File: src/rtl/priority_request_arbiter_8.sv
// 8-way request arbiter: registered one-hot grant, hold-time limit, turnaround gap.
// Optional macro ROUND_ROBIN_EN selects rotating priority; default is fixed (7 highest).
module priority_request_arbiter_8 #(
  parameter int unsigned MAX_HOLD_CYCLES = 16,
  parameter int unsigned GAP_CYCLES      = 1
) (
  input  logic       clk,
  input  logic       rst_n,
  input  logic       enable,
  input  logic [7:0] request,
  output logic [7:0] grant,
  output logic [2:0] grant_index,
  output logic       grant_valid,
  output logic       timeout,
  output logic [1:0] fsm_state
);

  // Handshake: a requester raises request[i] and keeps it high while it wants the
  // resource; grant[i] stays high until request[i] is sampled low or the hold limit hits.

  localparam int unsigned HOLD_W = (MAX_HOLD_CYCLES == 0) ? 1 : $clog2(MAX_HOLD_CYCLES + 1);
  localparam logic [HOLD_W-1:0] HOLD_LAST =
    HOLD_W'((MAX_HOLD_CYCLES == 0) ? 0 : MAX_HOLD_CYCLES - 1);
  localparam logic [3:0] GAP_LAST = 4'(GAP_CYCLES - 1);

  typedef enum logic [1:0] {
    IDLE  = 2'd0,
    GRANT = 2'd1,
    GAP   = 2'd2
  } state_t;

  state_t            state;
  logic [HOLD_W-1:0] hold_cnt;
  logic [3:0]        gap_cnt;
  logic [2:0]        search_start;
  logic [2:0]        cand;
  logic [2:0]        win_idx;
  logic              win_found;

`ifdef ROUND_ROBIN_EN
  logic [2:0] rr_ptr;
  // Search begins just below the previous winner so every requester gets a turn.
  assign search_start = rr_ptr - 3'd1;
`else
  assign search_start = 3'd7;
`endif

  always_comb begin
    win_found = 1'b0;
    win_idx   = 3'd0;
    cand      = 3'd0;
    for (int i = 0; i < 8; i++) begin
      cand = search_start - 3'(i);
      if (!win_found && request[cand]) begin
        win_found = 1'b1;
        win_idx   = cand;
      end
    end
  end

  assign fsm_state = state;

  always_ff @(posedge clk or negedge rst_n) begin
    if (!rst_n) begin
      state       <= IDLE;
      grant       <= 8'd0;
      grant_index <= 3'd0;
      grant_valid <= 1'b0;
      timeout     <= 1'b0;
      hold_cnt    <= '0;
      gap_cnt     <= 4'd0;
`ifdef ROUND_ROBIN_EN
      rr_ptr      <= 3'd0;
`endif
    end else begin
      timeout <= 1'b0;
      case (state)
        IDLE: begin
          if (enable && win_found) begin
            grant       <= 8'b1 << win_idx;
            grant_index <= win_idx;
            grant_valid <= 1'b1;
            hold_cnt    <= '0;
            state       <= GRANT;
`ifdef ROUND_ROBIN_EN
            rr_ptr      <= win_idx;
`endif
          end
        end
        GRANT: begin
          // A dropped request wins over a simultaneous timeout: no pulse in that case.
          if (!request[grant_index]) begin
            grant       <= 8'd0;
            grant_valid <= 1'b0;
            gap_cnt     <= 4'd0;
            state       <= GAP;
          end else if (MAX_HOLD_CYCLES != 0 && hold_cnt == HOLD_LAST) begin
            grant       <= 8'd0;
            grant_valid <= 1'b0;
            timeout     <= 1'b1;
            gap_cnt     <= 4'd0;
            state       <= GAP;
          end else if (hold_cnt != '1) begin
            hold_cnt <= hold_cnt + 1'b1;
          end
        end
        GAP: begin
          if (gap_cnt == GAP_LAST) begin
            state <= IDLE;
          end else begin
            gap_cnt <= gap_cnt + 4'd1;
          end
        end
        default: begin
          state       <= IDLE;
          grant       <= 8'd0;
          grant_valid <= 1'b0;
        end
      endcase
    end
  end

endmodule
File: config.mk
export PLATFORM = asap7
export DESIGN_NAME = priority_request_arbiter_8
export DESIGN_NICKNAME = d
export VERILOG_FILES = /design/src/rtl/priority_request_arbiter_8.sv
export SDC_FILE = /design/constraint.sdc
export NUM_CORES = 1
export LEC_CHECK = 0
export BUFFER_PORTS_ARGS = -buffer_cell BUFx2_ASAP7_75t_R
export CORE_ASPECT_RATIO = 0.5
export CORE_MARGIN = 2.5
export CORE_UTILIZATION = 35
export CORNER = WC
export CTS_BUF_LIST = BUFx4_ASAP7_75t_R
export DETAILED_ROUTE_END_ITERATION = 10
export PLACE_DENSITY = 0.58
export REMOVE_ABC_BUFFERS = 1
export SYNTH_ARGS = -nofsm -noshare
export SYNTH_HDL_FRONTEND = slang
export SYNTH_SLANG_ARGS = --single-unit
File: constraint.sdc
# times in ps, capacitances in fF
create_clock -name clk -period 385 [get_ports clk]
set_input_delay 38.5 -clock clk [delete_from_list [all_inputs] [get_ports clk]]
set_output_delay 38.5 -clock clk [all_outputs]
set_load 2 [all_outputs]
======== After elaboration in Yosys (flattened, before gate mapping) ========
Index checks and enable logic that the tools add are counted.
word-level totals
  bits of input ports ..................... 11
  bits in registers ....................... 24
  word-level logic and storage cells ...... 90
  output and inout port bits .............. 15
operators by class
  shifts and indexed selects .............. 1
  bitwise logic cells ..................... 1
  order comparisons ....................... 1
  eq/ne operators ......................... 11
  reduce and logical (&&, ||, !) cells .... 24
  mux-type cells .......................... 43
  add/sub/neg operators ................... 2
operator list
  cell                                                                   number
  3-bit 2-to-1 mux                                                       8
  8-bit 2-to-1 mux                                                       3
  8-bit one-hot mux with 3 select lines                                  1
  5-bit 2-to-1 mux                                                       4
  1-bit 2-to-1 mux                                                       15
  4-bit 2-to-1 mux                                                       3
  2-bit != test (second input constant)                                  6
  5-bit one-hot mux with 2 select lines                                  1
  3-bit AND reduction                                                    3
  1-bit logical AND                                                      8
  2-bit 2-to-1 mux                                                       4
  4-bit one-hot mux with 2 select lines                                  1
  1-bit by 3-bit left shift with 8-bit output (first input constant)     1
  1-bit logical NOT                                                      7
  2-bit one-hot mux with 3 select lines                                  1
  5-bit by 1-bit adder with 5-bit output (second input constant)         1
  5-bit by 4-bit == test with 1-bit output (second input constant)       1
  5-bit != test (second input constant)                                  1
  5-bit AND reduction                                                    1
  4-bit by 1-bit adder with 4-bit output (second input constant)         1
  4-bit logical NOT                                                      1
  3-bit by 4-bit < comparator with 1-bit output (second input constant)  1
  2-bit nonzero test                                                     2
  1-bit binary-select mux with 3-bit select                              1
  7 further kinds                                                        7

======== Depth between registers and ports, before layout ========
Gate-level depths: netlist (run 1).
  depth after elaboration ................. 25
  gate-level depth with buffers ........... 8
  gate-level depth less buffers ........... 5

======== Least setup slack after synthesis (run 1) ========
Ideal clock, no wire load.
  kind .................................... register to register
  start ................................... reg grant_index[0]
  end ..................................... reg grant[2]
  cell stages (with the launch flop) ...... 8
  library setup time ...................... 33.0 ps
  buffers on the path ..................... 2
  setup slack ............................. -45.8 ps
  data arrival time ....................... 397.9 ps
  data required time ...................... 352.0 ps
  period minus slack after synthesis ...... 430.8 ps
  cells stage by stage .................... DFFASRHQNx1 > AND2x2 > OA211x2 > AOI211x1 > AO32x1 > BUFx6f > AO32x1 > BUFx3
on the way
  longest elaborated chain between the ends .. 4
  elaborated cells on any way between the ends .. 6
  classes of those cells .................. eq/ne (1); mux (4); reduce/logical (1)
RTL lines
  what                                                                                           RTL line  RTL
  start: declaration                                                                             12        output logic [2:0] grant_index,
  start signal: assignment                                                                       81        grant_index <= win_idx;
  1-bit binary-select mux with 3-bit select *                                                    92        if (!request[grant_index]) begin
  1-bit 2-to-1 mux (implied by the code) *                                                       92
  3-bit != test (no line) / 8-bit 2-to-1 mux (equally long branches)                             --
  3-bit AND reduction (no line) / 8-bit one-hot mux with 3 select lines (equally long branches)  --
  end signal: assignment                                                                         80        grant <= 8'b1 << win_idx;
  end: declaration                                                                               11        output logic [7:0] grant,
Every way passes the cells marked *; elsewhere a longest branch is shown, timed or not. The select of a mux whose other input is x is not followed.
A chain may end at the register's enable or synchronous reset.

======== Worst setup path in the final report (run 1) ========
  start ................................... reg grant_index[1]
  end ..................................... reg hold_cnt[1]
on the way
  longest elaborated chain between the ends .. 4
RTL lines
  what                                       RTL line  RTL
  1-bit binary-select mux with 3-bit select  92
  1-bit 2-to-1 mux (implied by the code)     92
  2-bit != test (no line)                    --
  5-bit AND reduction (no line)              --
  end signal: assignment                     104       hold_cnt <= hold_cnt + 1'b1;
  end: declaration                           33        logic [HOLD_W-1:0] hold_cnt;
No other way between the ends. The select of a mux whose other input is x is not followed.

==> key figures, run 1 <==
Run status
  • Status: finished, violations left
  • Failing checks: negative setup slack

STA
  • Final Max Tran Viols: 0
  • Endpoints failing setup: 1
  • Clk_skew: 5.32 ps
  • Final period util: 100%
  • Fmax: 2590 MHz
  • Worst setup margin: -1.65 ps
  • RSZ-0062 raised after global routing: true
  • Slew HR: 45.8%
  • Final Hold Fails: 0
  • Minimum clock period: 387 ps
  • Worst Tran Pin Value: 173 ps

Finish
  • # diodes: 0
  • Reg area: 9.10 µm²
  • Footprint of the multi-input gates: 10.0 µm²
  • Final instance area: 27.1 µm²
  • Ratio of cells with drive above 1 in the final layout: 40.6%
  • Fillers: 314
  • Fin nets: 241
  • Post-layout util: 48.7%
  • Final Non-Filler Cells: 267
  • Area Overhead vs Synth: 29.3%

Worst setup path
  • Arrival @ worst endpoint: 440 ps
  • CP Buf/Inv Count: 2
  • CP max stage cell: DFFASRHQNx1
  • Setup crit end kind: register
  • Worst EP required: 438 ps
  • Setup CP Type: register to register
  • Critical Path Max Stage Delay: 94 ps
  • CP Launch Type: register
  • CP top delay family: compound AO/OA/AOI/OAI gates
  • Crit-path cells: BUFx6f > NAND2x2 > OA211x2 > AOI211x1 > BUFx3 > AND5x1 > AO21x1
  • Critical path fanouts, max: 10

Route
  • Via Count: 1639
  • Final wirelength: 460 µm
  • Iter 0 DRT Violations: 21
  • Vias/cell: 6.14
  • DRC viols: 0
  • Antenna-violating nets left: 0
  • Wire per inst: 1.72 µm
  • Drt pass-1 iters: 3

Synth
  • FF+latch count, synth: 24
  • Area leader, netlist: DFFASRHQNx1
  • Library cells used by synthesis: 32
  • Dominant synthesized flop cell: DFFASRHQNx1
  • Syn_area_per_cell: 0.137 µm²
  • Gate Count Post-Synth: 153
  • Yosys top cell area share: 43.4%
  • Post-synth top cells: DFFASRHQNx1 (24), INVx1 (22), AO21x1 (13)
  • Syn Std Cell Area: 21.0 µm²
  • Post-synthesis sequential area ratio: 43.4%
  • Most common cell in the synthesized netlist: DFFASRHQNx1
  • Top post-synthesis cells by area: DFFASRHQNx1 (43%), AO21x1 (5.4%), INVx1 (4.6%)
  • Post-synth ARST share: 100%
  • Synth warn: 1

Place
  • Final GP Congestion: 0.524
  • Worst slack at placement: -10.4 ps
  • Cell Area, Placed: 26.3 µm²
  • Placed instance count: 258
  • IO buf count: 25
  • Final HPWL DP: 377 µm

Die
  • # IOs: 26
  • FP Rows: 19
  • Initial core utilization: 37.7%
  • DIE AREA: 167 µm²
  • Core ar.: 55.7 µm²
  • Die height: 10.5 µm
  • Die Span X: 15.9 µm

Flow run
  • Number of max-cap violations: 0

Global routing
  • Vias in the first global route: 1545
  • Overflow after GRT: 0
  • First-pass GRT wire length: 734 µm
  • GRT Util Overall: 3.38%
  • Largest net degree at the start of global routing: 25

Pwr
  • Comb pwr share: 58.7%
  • Leak pwr: 0.286 µW
  • Int Pwr: 131 µW
  • Clk pwr share: 13.5%
  • Pwr per Cell Area: 8350 mW/mm²
  • Net Sw Power: 95.1 µW
  • Switch share: 42.0%
  • Maximum vdd drop: 2.92 mV
  • PnR Total Power: 226 µW
  • Seq pwr share: 27.8%

Clock network
  • CTS tree: built
  • Deepest clock path buffer count: 2
  • Root Buffer Master: BUFx4
  • Inserted Clock Buffers: 3
  • Htree depth: 1
  • Clk slew on worst S/H paths: 42 ps
  • Worst-Skew Late Latency: 78 ps
  • # clock sinks: 24

Hold path
  • Worst Hold Class: input pin to asynchronous set/reset pin
==> cell usage in the layout, fill, tap and decap left out <==
master,Yosys,routed
AOI211x1,1,1
INVx1,22,22
OA31x2,2,2
AOI21x1,4,4
OAI21x1,5,5
OR3x1,7,7
AO32x2,0,1
DFFASRHQNx1,24,24
AO21x1,13,13
TIEHIx1,1,24
INVx4,1,1
OR4x2,1,1
INVx3,0,1
AND2x2,7,7
BUFx3,3,4
AO22x1,4,4
BUFx6f,2,2
AO211x2,1,1
NAND2x2,1,2
AND4x1,7,7
AND5x1,2,2
AO21x2,1,1
OR4x1,2,2
INVx2,3,3
OR2x2,4,4
BUFx2,1,49
AO32x1,3,2
NAND2x1,7,6
OA211x2,4,4
AND3x2,1,1
AND3x1,3,3
OA21x2,5,5
OA22x2,1,1
NOR2x1,10,10
BUFx4,0,3
==> what timing repair did <==
item | 4_1_cts | 5_1_grt
hold buffers | 4 | 0
setup buffers | 1 | 0
endpoints found under the setup margin | 5 | 5
endpoints found under the hold margin | 27 | 0
pin swaps | 0 | 1
gates resized for setup | 2 | 2
==> cell families (layout without fill, tap and decap cells) <==
group                  count (synthesis)  after routing  share of synthesized area (%)
flip-flops                            24             24                           43.4
AND/OR/NAND/NOR                       52             52                           23.1
AO/OA/AOI/OAI                         44             44                           24.5
buffers and inverters                 32             85                           8.83
other                                  1             24                          0.209
==> final timing paths <==
path | from | to | slack (ps) | cells after the start
max | grant_index[1] | hold_cnt[1] | -2 | 7
min | rst_n | hold_cnt[3] | 1 | 2
max reg2reg | grant_index[1] | hold_cnt[1] | -2 | 7
min reg2reg | hold_cnt[4] | timeout | 100 | 1
max in group asynchronous | rst_n | grant_index[2] | 336 | 2
min in group clk | request[4] | grant[4] | 12 | 3
==> layer usage <==
layer / track usage, % / vias to the layer above / wire length, µm
M3: 6.43 / 76 / 218
M1: - / 653 / -
M7: 0 / - / 0
M5: 1.21 / 0 / 21
M2: 7.14 / 893 / 176
M6: 0 / 0 / 0
M4: 1.76 / 17 / 44
==> state kept, by name, summed over array words and instances, names as in the netlist <==
register,flops
fsm_state,2
gap_cnt,4
grant,8
grant_index,3
grant_valid,1
hold_cnt,5
timeout,1
==> power groups by stage <==
stage	clock network [µW]	logic, µW	registers (µW)
floorplan	0	79.0	71.6
global placement	0	129	64.2
detailed placement	0	130	64.4
CTS	31.2	133	63.0
global route	33.0	141	63.5
finish	30.6	133	62.9
==> worst register-to-register path, stage by stage, from the launching register on <==
cell	delay [ps]
DFFASRHQNx1	94
BUFx6f	39
NAND2x2	13
OA211x2	58
AOI211x1	33
BUFx3	39
AND5x1	61
AO21x1	26
==> cell type report <==
class | count | share of cell area (%)
clock buffers | 3 | 1.13
repair buffers | 55 | 15.5
well taps | 38 | 4.09
multi-input cells | 96 | 37.0
clock inverters | 1 | 0.269
tie cells | 24 | 3.87
inverters | 26 | 4.52
flip-flops and latches | 24 | 33.5
==> through the flow <==
step	hold slack, ps	setup TNS [ps]
after detailed placement	77.6	-35.3
after floorplan	10.3	-273
after CTS	4.34	-2.39
final	1.20	-1.65
after global routing	4.41	-18.8
after global placement	76.0	0
(Power assumes the default switching activity.)
==> inputs of run 2 (changes only) <==
--- a/config.mk
+++ b/config.mk
@@ -5,9 +5,8 @@
 export SDC_FILE = /design/constraint.sdc
 export NUM_CORES = 1
 export LEC_CHECK = 0
-export BUFFER_PORTS_ARGS = -buffer_cell BUFx2_ASAP7_75t_R
+export BUFFER_PORTS_ARGS = -buffer_cell BUFx4_ASAP7_75t_R
 export CORE_ASPECT_RATIO = 0.5
-export CORE_MARGIN = 2.5
 export CORE_UTILIZATION = 35
 export CORNER = WC
 export CTS_BUF_LIST = BUFx4_ASAP7_75t_R
==> key figures, run 2 (synthesized netlist as in run 1, its figures left out) <==
Global routing
  • First-pass GRT wire length: 686 µm (-6.5%)
  • GRT Util Overall: 5.44% (+2.1 points)
  • Overflow after GRT: 0 (unchanged)
  • Largest net degree at the start of global routing: 25 (unchanged)
  • Vias in the first global route: 1528 (-1.1%)

Worst setup path
  • Setup CP Type: register to register
  • Critical path fanouts, max: 10 (unchanged)
  • Arrival @ worst endpoint: 439 ps (about the same)
  • Setup crit end kind: register
  • Worst EP required: 436 ps (-2 ps)
  • R2R Path Start: grant_index[1]
  • FF-to-FF setup slack: -3 ps (about the same)
  • Origin of the worst setup path: grant_index[1]
  • CP Launch Type: register

Finish
  • Final Non-Filler Cells: 264 (-1.1%)
  • Ratio of cells with drive above 1 in the final layout: 39.8% (-0.79 points)
  • Fin nets: 238 (-1.2%)
  • Area Overhead vs Synth: 32.3%
  • Most frequent cells in the layout: BUFx4 (28), DFFASRHQNx1 (24), TIEHIx1 (24), INVx1 (22), BUFx2 (21)
  • Top reg by flops: grant
  • Max FFs per register: 8 (unchanged)
  • # diodes: 0 (unchanged)
  • Commonest non-fill, non-tap cell in the layout: BUFx4
  • Top flop regs: grant: 8 flops, hold_cnt: 5 flops, gap_cnt: 4 flops

STA
  • Final Max Tran Viols: 0 (unchanged)
  • Clk_skew: 5.03 ps (-0.287 ps)
  • Fmax: 2580 MHz (-0.33%)
  • Endpoints failing setup: 1 (unchanged)
  • Setup TNS: -2.94 ps (-1.29 ps)
  • Worst setup margin: -2.94 ps (-1.29 ps)
  • WHS: 4.37 ps (+3.17 ps)
  • Slew HR: 49.0% (+3.2 points)
  • Minimum clock period: 388 ps (+1.29 ps)
  • Final period util: 101% (+0.34 points)
  • RSZ-0062 raised after global routing: true
  • Worst Tran Pin Value: 163 ps (-10.1 ps)
  • Final Hold Fails: 0 (unchanged)

Flow run
  • Number of max-cap violations: 0 (unchanged)

Route
  • Drt pass-1 iters: 3 (unchanged)
  • Iter 0 DRT Violations: 29 (+38%)
  • Antenna-violating nets left: 0 (unchanged)
  • Final wirelength: 432 µm (-6.1%)
  • Via Count: 1660 (+1.3%)
  • DRC viols: 0 (unchanged)
  • Wire per inst: 1.64 µm (-5.0%)
  • Vias/cell: 6.29 (+2.4%)

Pwr
  • PnR Total Power: 233 µW (+2.8%)
  • Net Sw Power: 96.1 µW (+1.1%)
  • Leak pwr: 0.311 µW (+8.5%)
  • Pwr per Cell Area: 8390 mW/mm² (+0.49%)
  • Clk pwr share: 12.9% (-0.6 points)
  • Int Pwr: 136 µW (+4.0%)
  • Maximum vdd drop: 3.07 mV (+5.1%)
  • Seq pwr share: 27.2% (-0.6 points)
  • Comb pwr share: 59.9% (+1.2 points)
  • Switch share: 41.3% (-0.69 points)

Place
  • Placed instance count: 258 (unchanged)
  • Final GP Congestion: 0.541 (+3.2%)
  • Final HPWL DP: 335 µm (-11%)
  • IO buf count: 25 (unchanged)

Die
  • FP Rows: 19 (unchanged)
  • Die Span X: 12.9 µm (-19%)
  • Core ar.: 56.0 µm² (+0.50%)
  • Die height: 7.47 µm (-29%)
  • DIE AREA: 96.7 µm² (-42%)
  • # IOs: 26 (unchanged)
  • Initial core utilization: 37.5% (-0.19 points)

Hold path
  • Worst Hold Class: input pin to register
  • Min-Delay Startpoint: request[3]

Run status
  • Status: finished, violations left
  • Failing checks: negative setup slack

Clock network
  • # clock sinks: 24 (unchanged)
  • Clk slew on worst S/H paths: 41 ps (about the same)
  • Root Buffer Master: BUFx4
  • Worst-Skew Late Latency: 78 ps (about the same)
  • Postcts setup bufs: 0 (-1)
  • Deepest clock path buffer count: 2 (unchanged)
  • Inserted Clock Buffers: 3 (unchanged)
  • Htree depth: 1 (unchanged)
  • CTS tree: built
-- run 2: power by group through the flow --
stage	clock network, µW	registers, µW	logic (µW)
after CTS	30.1	63.2	138
final	30.0	63.3	139
after detailed placement	0	64.6	136
after global placement	0	64.4	135
after global routing	32.0	63.9	146
after floorplan	0	71.6	79.0
-- run 2: through the flow --
stage                     worst slack, ps  instance area (µm²)  utilization, %
after detailed placement            -4.29                 27.0            48.3
final                               -2.94                 27.7            49.6
after CTS                           -2.05                 27.6            49.2
after floorplan                     -26.9                 21.3               -
after global placement               1.09                 27.0            48.3
after global routing                -7.05                 27.7            49.6
-- run 2: worst max-delay path: stages, from the launching register on --
cell         delay, ps
DFFASRHQNx1         93
BUFx6f              37
NAND2x1             14
OA211x2             58
AOI211x1            33
BUFx3               41
AND5x2              60
AO21x1              25
-- run 2: repair_timing --
item | in CTS | in global routing
gates resized for setup | 3 | 1
hold endpoints to repair | 24 | 0
hold buffers | 2 | 0
pin swaps | 0 | 7
endpoints found under the setup margin | 4 | 4
-- run 2: worst paths after layout --
kind | cells after the start | endpoint
max | 7 | hold_cnt[1]
min | 2 | grant[3]
max reg2reg | 7 | hold_cnt[1]
min reg2reg | 1 | timeout
max in group asynchronous | 3 | hold_cnt[3]
min in group asynchronous | 3 | grant[7]
-- run 2: area by class of cell --
class | instances | area, µm²
Multi-Input combinational cell | 96 | 10.2
Clock buffer | 3 | 0.306
Fill cell | 295 | 28.2
Tap cell | 38 | 1.11
Clock inverter | 1 | 0.0583
Tie cell | 24 | 1.05
Sequential cell | 24 | 9.10
Inverter | 26 | 1.22
Timing Repair Buffer | 52 | 4.72
-- run 2: per-layer routing --
| metal | vias up | wire (µm) | GRT usage [%] |
|---|---|---|---|
| M3 | 85 | 205 | 10.2 |
| M1 | 647 | - | - |
| M2 | 911 | 173 | 12.8 |
| M7 | - | 0 | 0 |
| M4 | 17 | 34 | 1.91 |
| M6 | 0 | 0 | 0 |
| M5 | 0 | 19 | 1.76 |
==> inputs of run 3 (changes only) <==
--- a/config.mk
+++ b/config.mk
@@ -7,11 +7,11 @@
 export LEC_CHECK = 0
 export BUFFER_PORTS_ARGS = -buffer_cell BUFx4_ASAP7_75t_R
 export CORE_ASPECT_RATIO = 0.5
-export CORE_UTILIZATION = 35
+export CORE_UTILIZATION = 30
 export CORNER = WC
 export CTS_BUF_LIST = BUFx4_ASAP7_75t_R
 export DETAILED_ROUTE_END_ITERATION = 10
-export PLACE_DENSITY = 0.58
+export PLACE_DENSITY = 0.52
 export REMOVE_ABC_BUFFERS = 1
 export SYNTH_ARGS = -nofsm -noshare
 export SYNTH_HDL_FRONTEND = slang
==> constraint.sdc (replaced) <==
# times in ps, capacitances in fF
create_clock -name clk -period 385 [get_ports clk]
set_input_delay 38.5 -clock clk [delete_from_list [all_inputs] [get_ports clk]]
set_output_delay 38.5 -clock clk [all_outputs]
set_load 0.5 [all_outputs]
==> key figures, run 3 (synthesized netlist as in run 1, its figures left out) <==
Run status
  • Status: finished, violations left
  • Failing checks: negative setup slack

Die
  • FP Rows: 21 (+2)
  • Die height: 7.91 µm (+5.9%)
  • Core ar.: 66.7 µm² (+19%)
  • Die Span X: 13.8 µm (+6.8%)
  • Initial core utilization: 31.4% (-6.1 points)
  • DIE AREA: 109 µm² (+13%)
  • # IOs: 26 (unchanged)

Finish
  • Max FFs per register: 8 (unchanged)
  • Ratio of cells with drive above 1 in the final layout: 41.1% (+1.3 points)
  • Area Overhead vs Synth: 33.8%
  • Most frequent cells in the layout: BUFx4 (28), BUFx2 (26), DFFASRHQNx1 (24), TIEHIx1 (24), INVx1 (22)
  • Top reg by flops: grant
  • Final instance area: 28.1 µm² (+1.2%)
  • Commonest non-fill, non-tap cell in the layout: BUFx4
  • # diodes: 0 (unchanged)
  • Top flop regs: grant: 8 flops, hold_cnt: 5 flops, gap_cnt: 4 flops
  • Final Non-Filler Cells: 273 (+3.4%)
  • Fin nets: 243 (+2.1%)

Worst setup path
  • Setup crit end kind: register
  • Crit-path cells: AND2x2 > OA211x2 > AOI211x1 > BUFx3 > AND5x1 > AO21x1
  • Worst EP required: 438 ps (about the same)
  • CP Buf/Inv Count: 1 (-1)
  • Setup CP Type: register to register
  • Arrival @ worst endpoint: 447 ps (+8 ps)
  • CP Launch Type: register
  • Critical path fanouts, max: 4 (-6)
  • CP max stage cell: DFFASRHQNx1
  • CP top delay family: compound AO/OA/AOI/OAI gates
  • FF-to-FF setup slack: -9 ps (-6 ps)
  • Critical Path Max Stage Delay: 111 ps (+18 ps)

Route
  • Antenna-violating nets left: 0 (unchanged)
  • Drt pass-1 iters: 2 (-1)
  • Wire per inst: 1.65 µm (+0.96%)
  • DRC viols: 0 (unchanged)
  • Final wirelength: 451 µm (+4.4%)
  • Iter 0 DRT Violations: 60 (+110%)
  • Via Count: 1693 (+2.0%)
  • Vias/cell: 6.20 (-1.4%)

Clock network
  • Clk slew on worst S/H paths: 41 ps (about the same)
  • Inserted Clock Buffers: 3 (unchanged)
  • Htree depth: 1 (unchanged)
  • CTS tree: built
  • Worst-Skew Late Latency: 78 ps (about the same)
  • # clock sinks: 24 (unchanged)
  • Deepest clock path buffer count: 2 (unchanged)
  • Root Buffer Master: BUFx4

Global routing
  • First-pass GRT wire length: 730 µm (+6.4%)
  • Largest net degree at the start of global routing: 25 (unchanged)
  • GRT Util Overall: 5.26% (-0.18 points)
  • Vias in the first global route: 1607 (+5.2%)
  • Overflow after GRT: 0 (unchanged)

STA
  • Endpoints failing setup: 3 (+2)
  • Final period util: 102% (+1.6 points)
  • Setup TNS: -20.7 ps (-17.8 ps)
  • Minimum clock period: 394 ps (+6.33 ps)
  • Fmax: 2540 MHz (-1.6%)
  • Final Max Tran Viols: 0 (unchanged)
  • Worst Tran Pin Value: 171 ps (+8.10 ps)
  • Slew HR: 46.4% (-2.5 points)
  • RSZ-0062 raised after global routing: true
  • Clk_skew: 3.65 ps (-1.38 ps)
  • WHS: 4.46 ps (+0.0912 ps)
  • Worst setup margin: -9.27 ps (-6.33 ps)
  • Final Hold Fails: 0 (unchanged)

Flow run
  • Number of max-cap violations: 0 (unchanged)

Place
  • IO buf count: 25 (unchanged)
  • Final HPWL DP: 354 µm (+5.6%)
  • Cell Area, Placed: 27.3 µm² (+1.1%)
  • Placed instance count: 265 (+2.7%)
  • Final GP Congestion: 0.507 (-6.3%)

Hold path
  • Worst Hold Class: input pin to register

Pwr
  • Net Sw Power: 90.1 µW (-6.2%)
  • Switch share: 39.5% (-1.8 points)
  • Pwr per Cell Area: 8130 mW/mm² (-3.1%)
  • Comb pwr share: 59.0% (-0.9 points)
  • Int Pwr: 138 µW (+0.96%)
  • Seq pwr share: 27.7% (+0.5 points)
  • Maximum vdd drop: 2.54 mV (-17%)
  • Clk pwr share: 13.3% (+0.4 points)
  • Leak pwr: 0.319 µW (+2.6%)
## run 3: changes by cell type in the layout (fill, tap and decap cells not counted)
cell    previous run  this run
BUFx2             21        26
AND5x1             1         2
AND5x2             1         0
AO22x1             4         3
AO22x2             0         1
## run 3: layer usage
| metal | up-vias | global-route usage (%) | routed length [µm] |
|---|---|---|---|
| M6 | 0 | 0 | 0 |
| M2 | 932 | 11.6 | 191 |
| M3 | 85 | 10.6 | 212 |
| M1 | 657 | - | - |
| M4 | 19 | 1.94 | 29 |
| M5 | 0 | 1.60 | 18 |
| M7 | - | 0 | 0 |
## run 3: stage by stage
step | setup WS, ps | power [µW] | util (%)
5_1_grt | -20.6 | 238 | 42.0
3_3_place_gp | -4.12 | 193 | 40.9
4_1_cts | -8.86 | 227 | 41.9
6_report | -9.27 | 228 | 42.0
3_5_place_dp | -14.1 | 194 | 40.9
2_1_floorplan | -26.9 | 145 | -
## run 3: area by class of cell
cell class | instances | area (µm²)
clock buffer | 3 | 0.306
clock inverter | 1 | 0.0583
fill | 362 | 38.7
inverter | 26 | 1.22
multi-input combinational | 96 | 10.0
sequential | 24 | 9.10
tap | 42 | 1.22
tie | 24 | 1.05
timing repair buffer | 57 | 5.09
## run 3: power by group through the flow
stage          combinational, µW  clock (µW)  sequential [µW]
3_5_place_dp                 130           0             64.7
5_1_grt                      141        33.0             63.8
3_3_place_gp                 129           0             64.4
4_1_cts                      132        31.2             63.2
2_1_floorplan               73.6           0             71.6
6_report                     135        30.4             63.1
## run 3: timing repair
item | 4_1_cts | 5_1_grt
hold buffers | 2 | 0
setup endpoints to repair | 11 | 14
hold endpoints to repair | 24 | 0
setup buffers | 1 | 1
pin swaps | 1 | 3
gates resized for setup | 3 | 2
## run 3: worst paths after layout
kind	end	from	cells after the start
worst max-delay path	hold_cnt[1]	grant_index[2]	6
worst min-delay path	grant[7]	request[7]	2
worst max register to register	hold_cnt[1]	grant_index[2]	6
worst min register to register	grant[7]	grant[7]	2
max in group asynchronous	hold_cnt[2]	rst_n	3
min in group asynchronous	grant[4]	rst_n	3
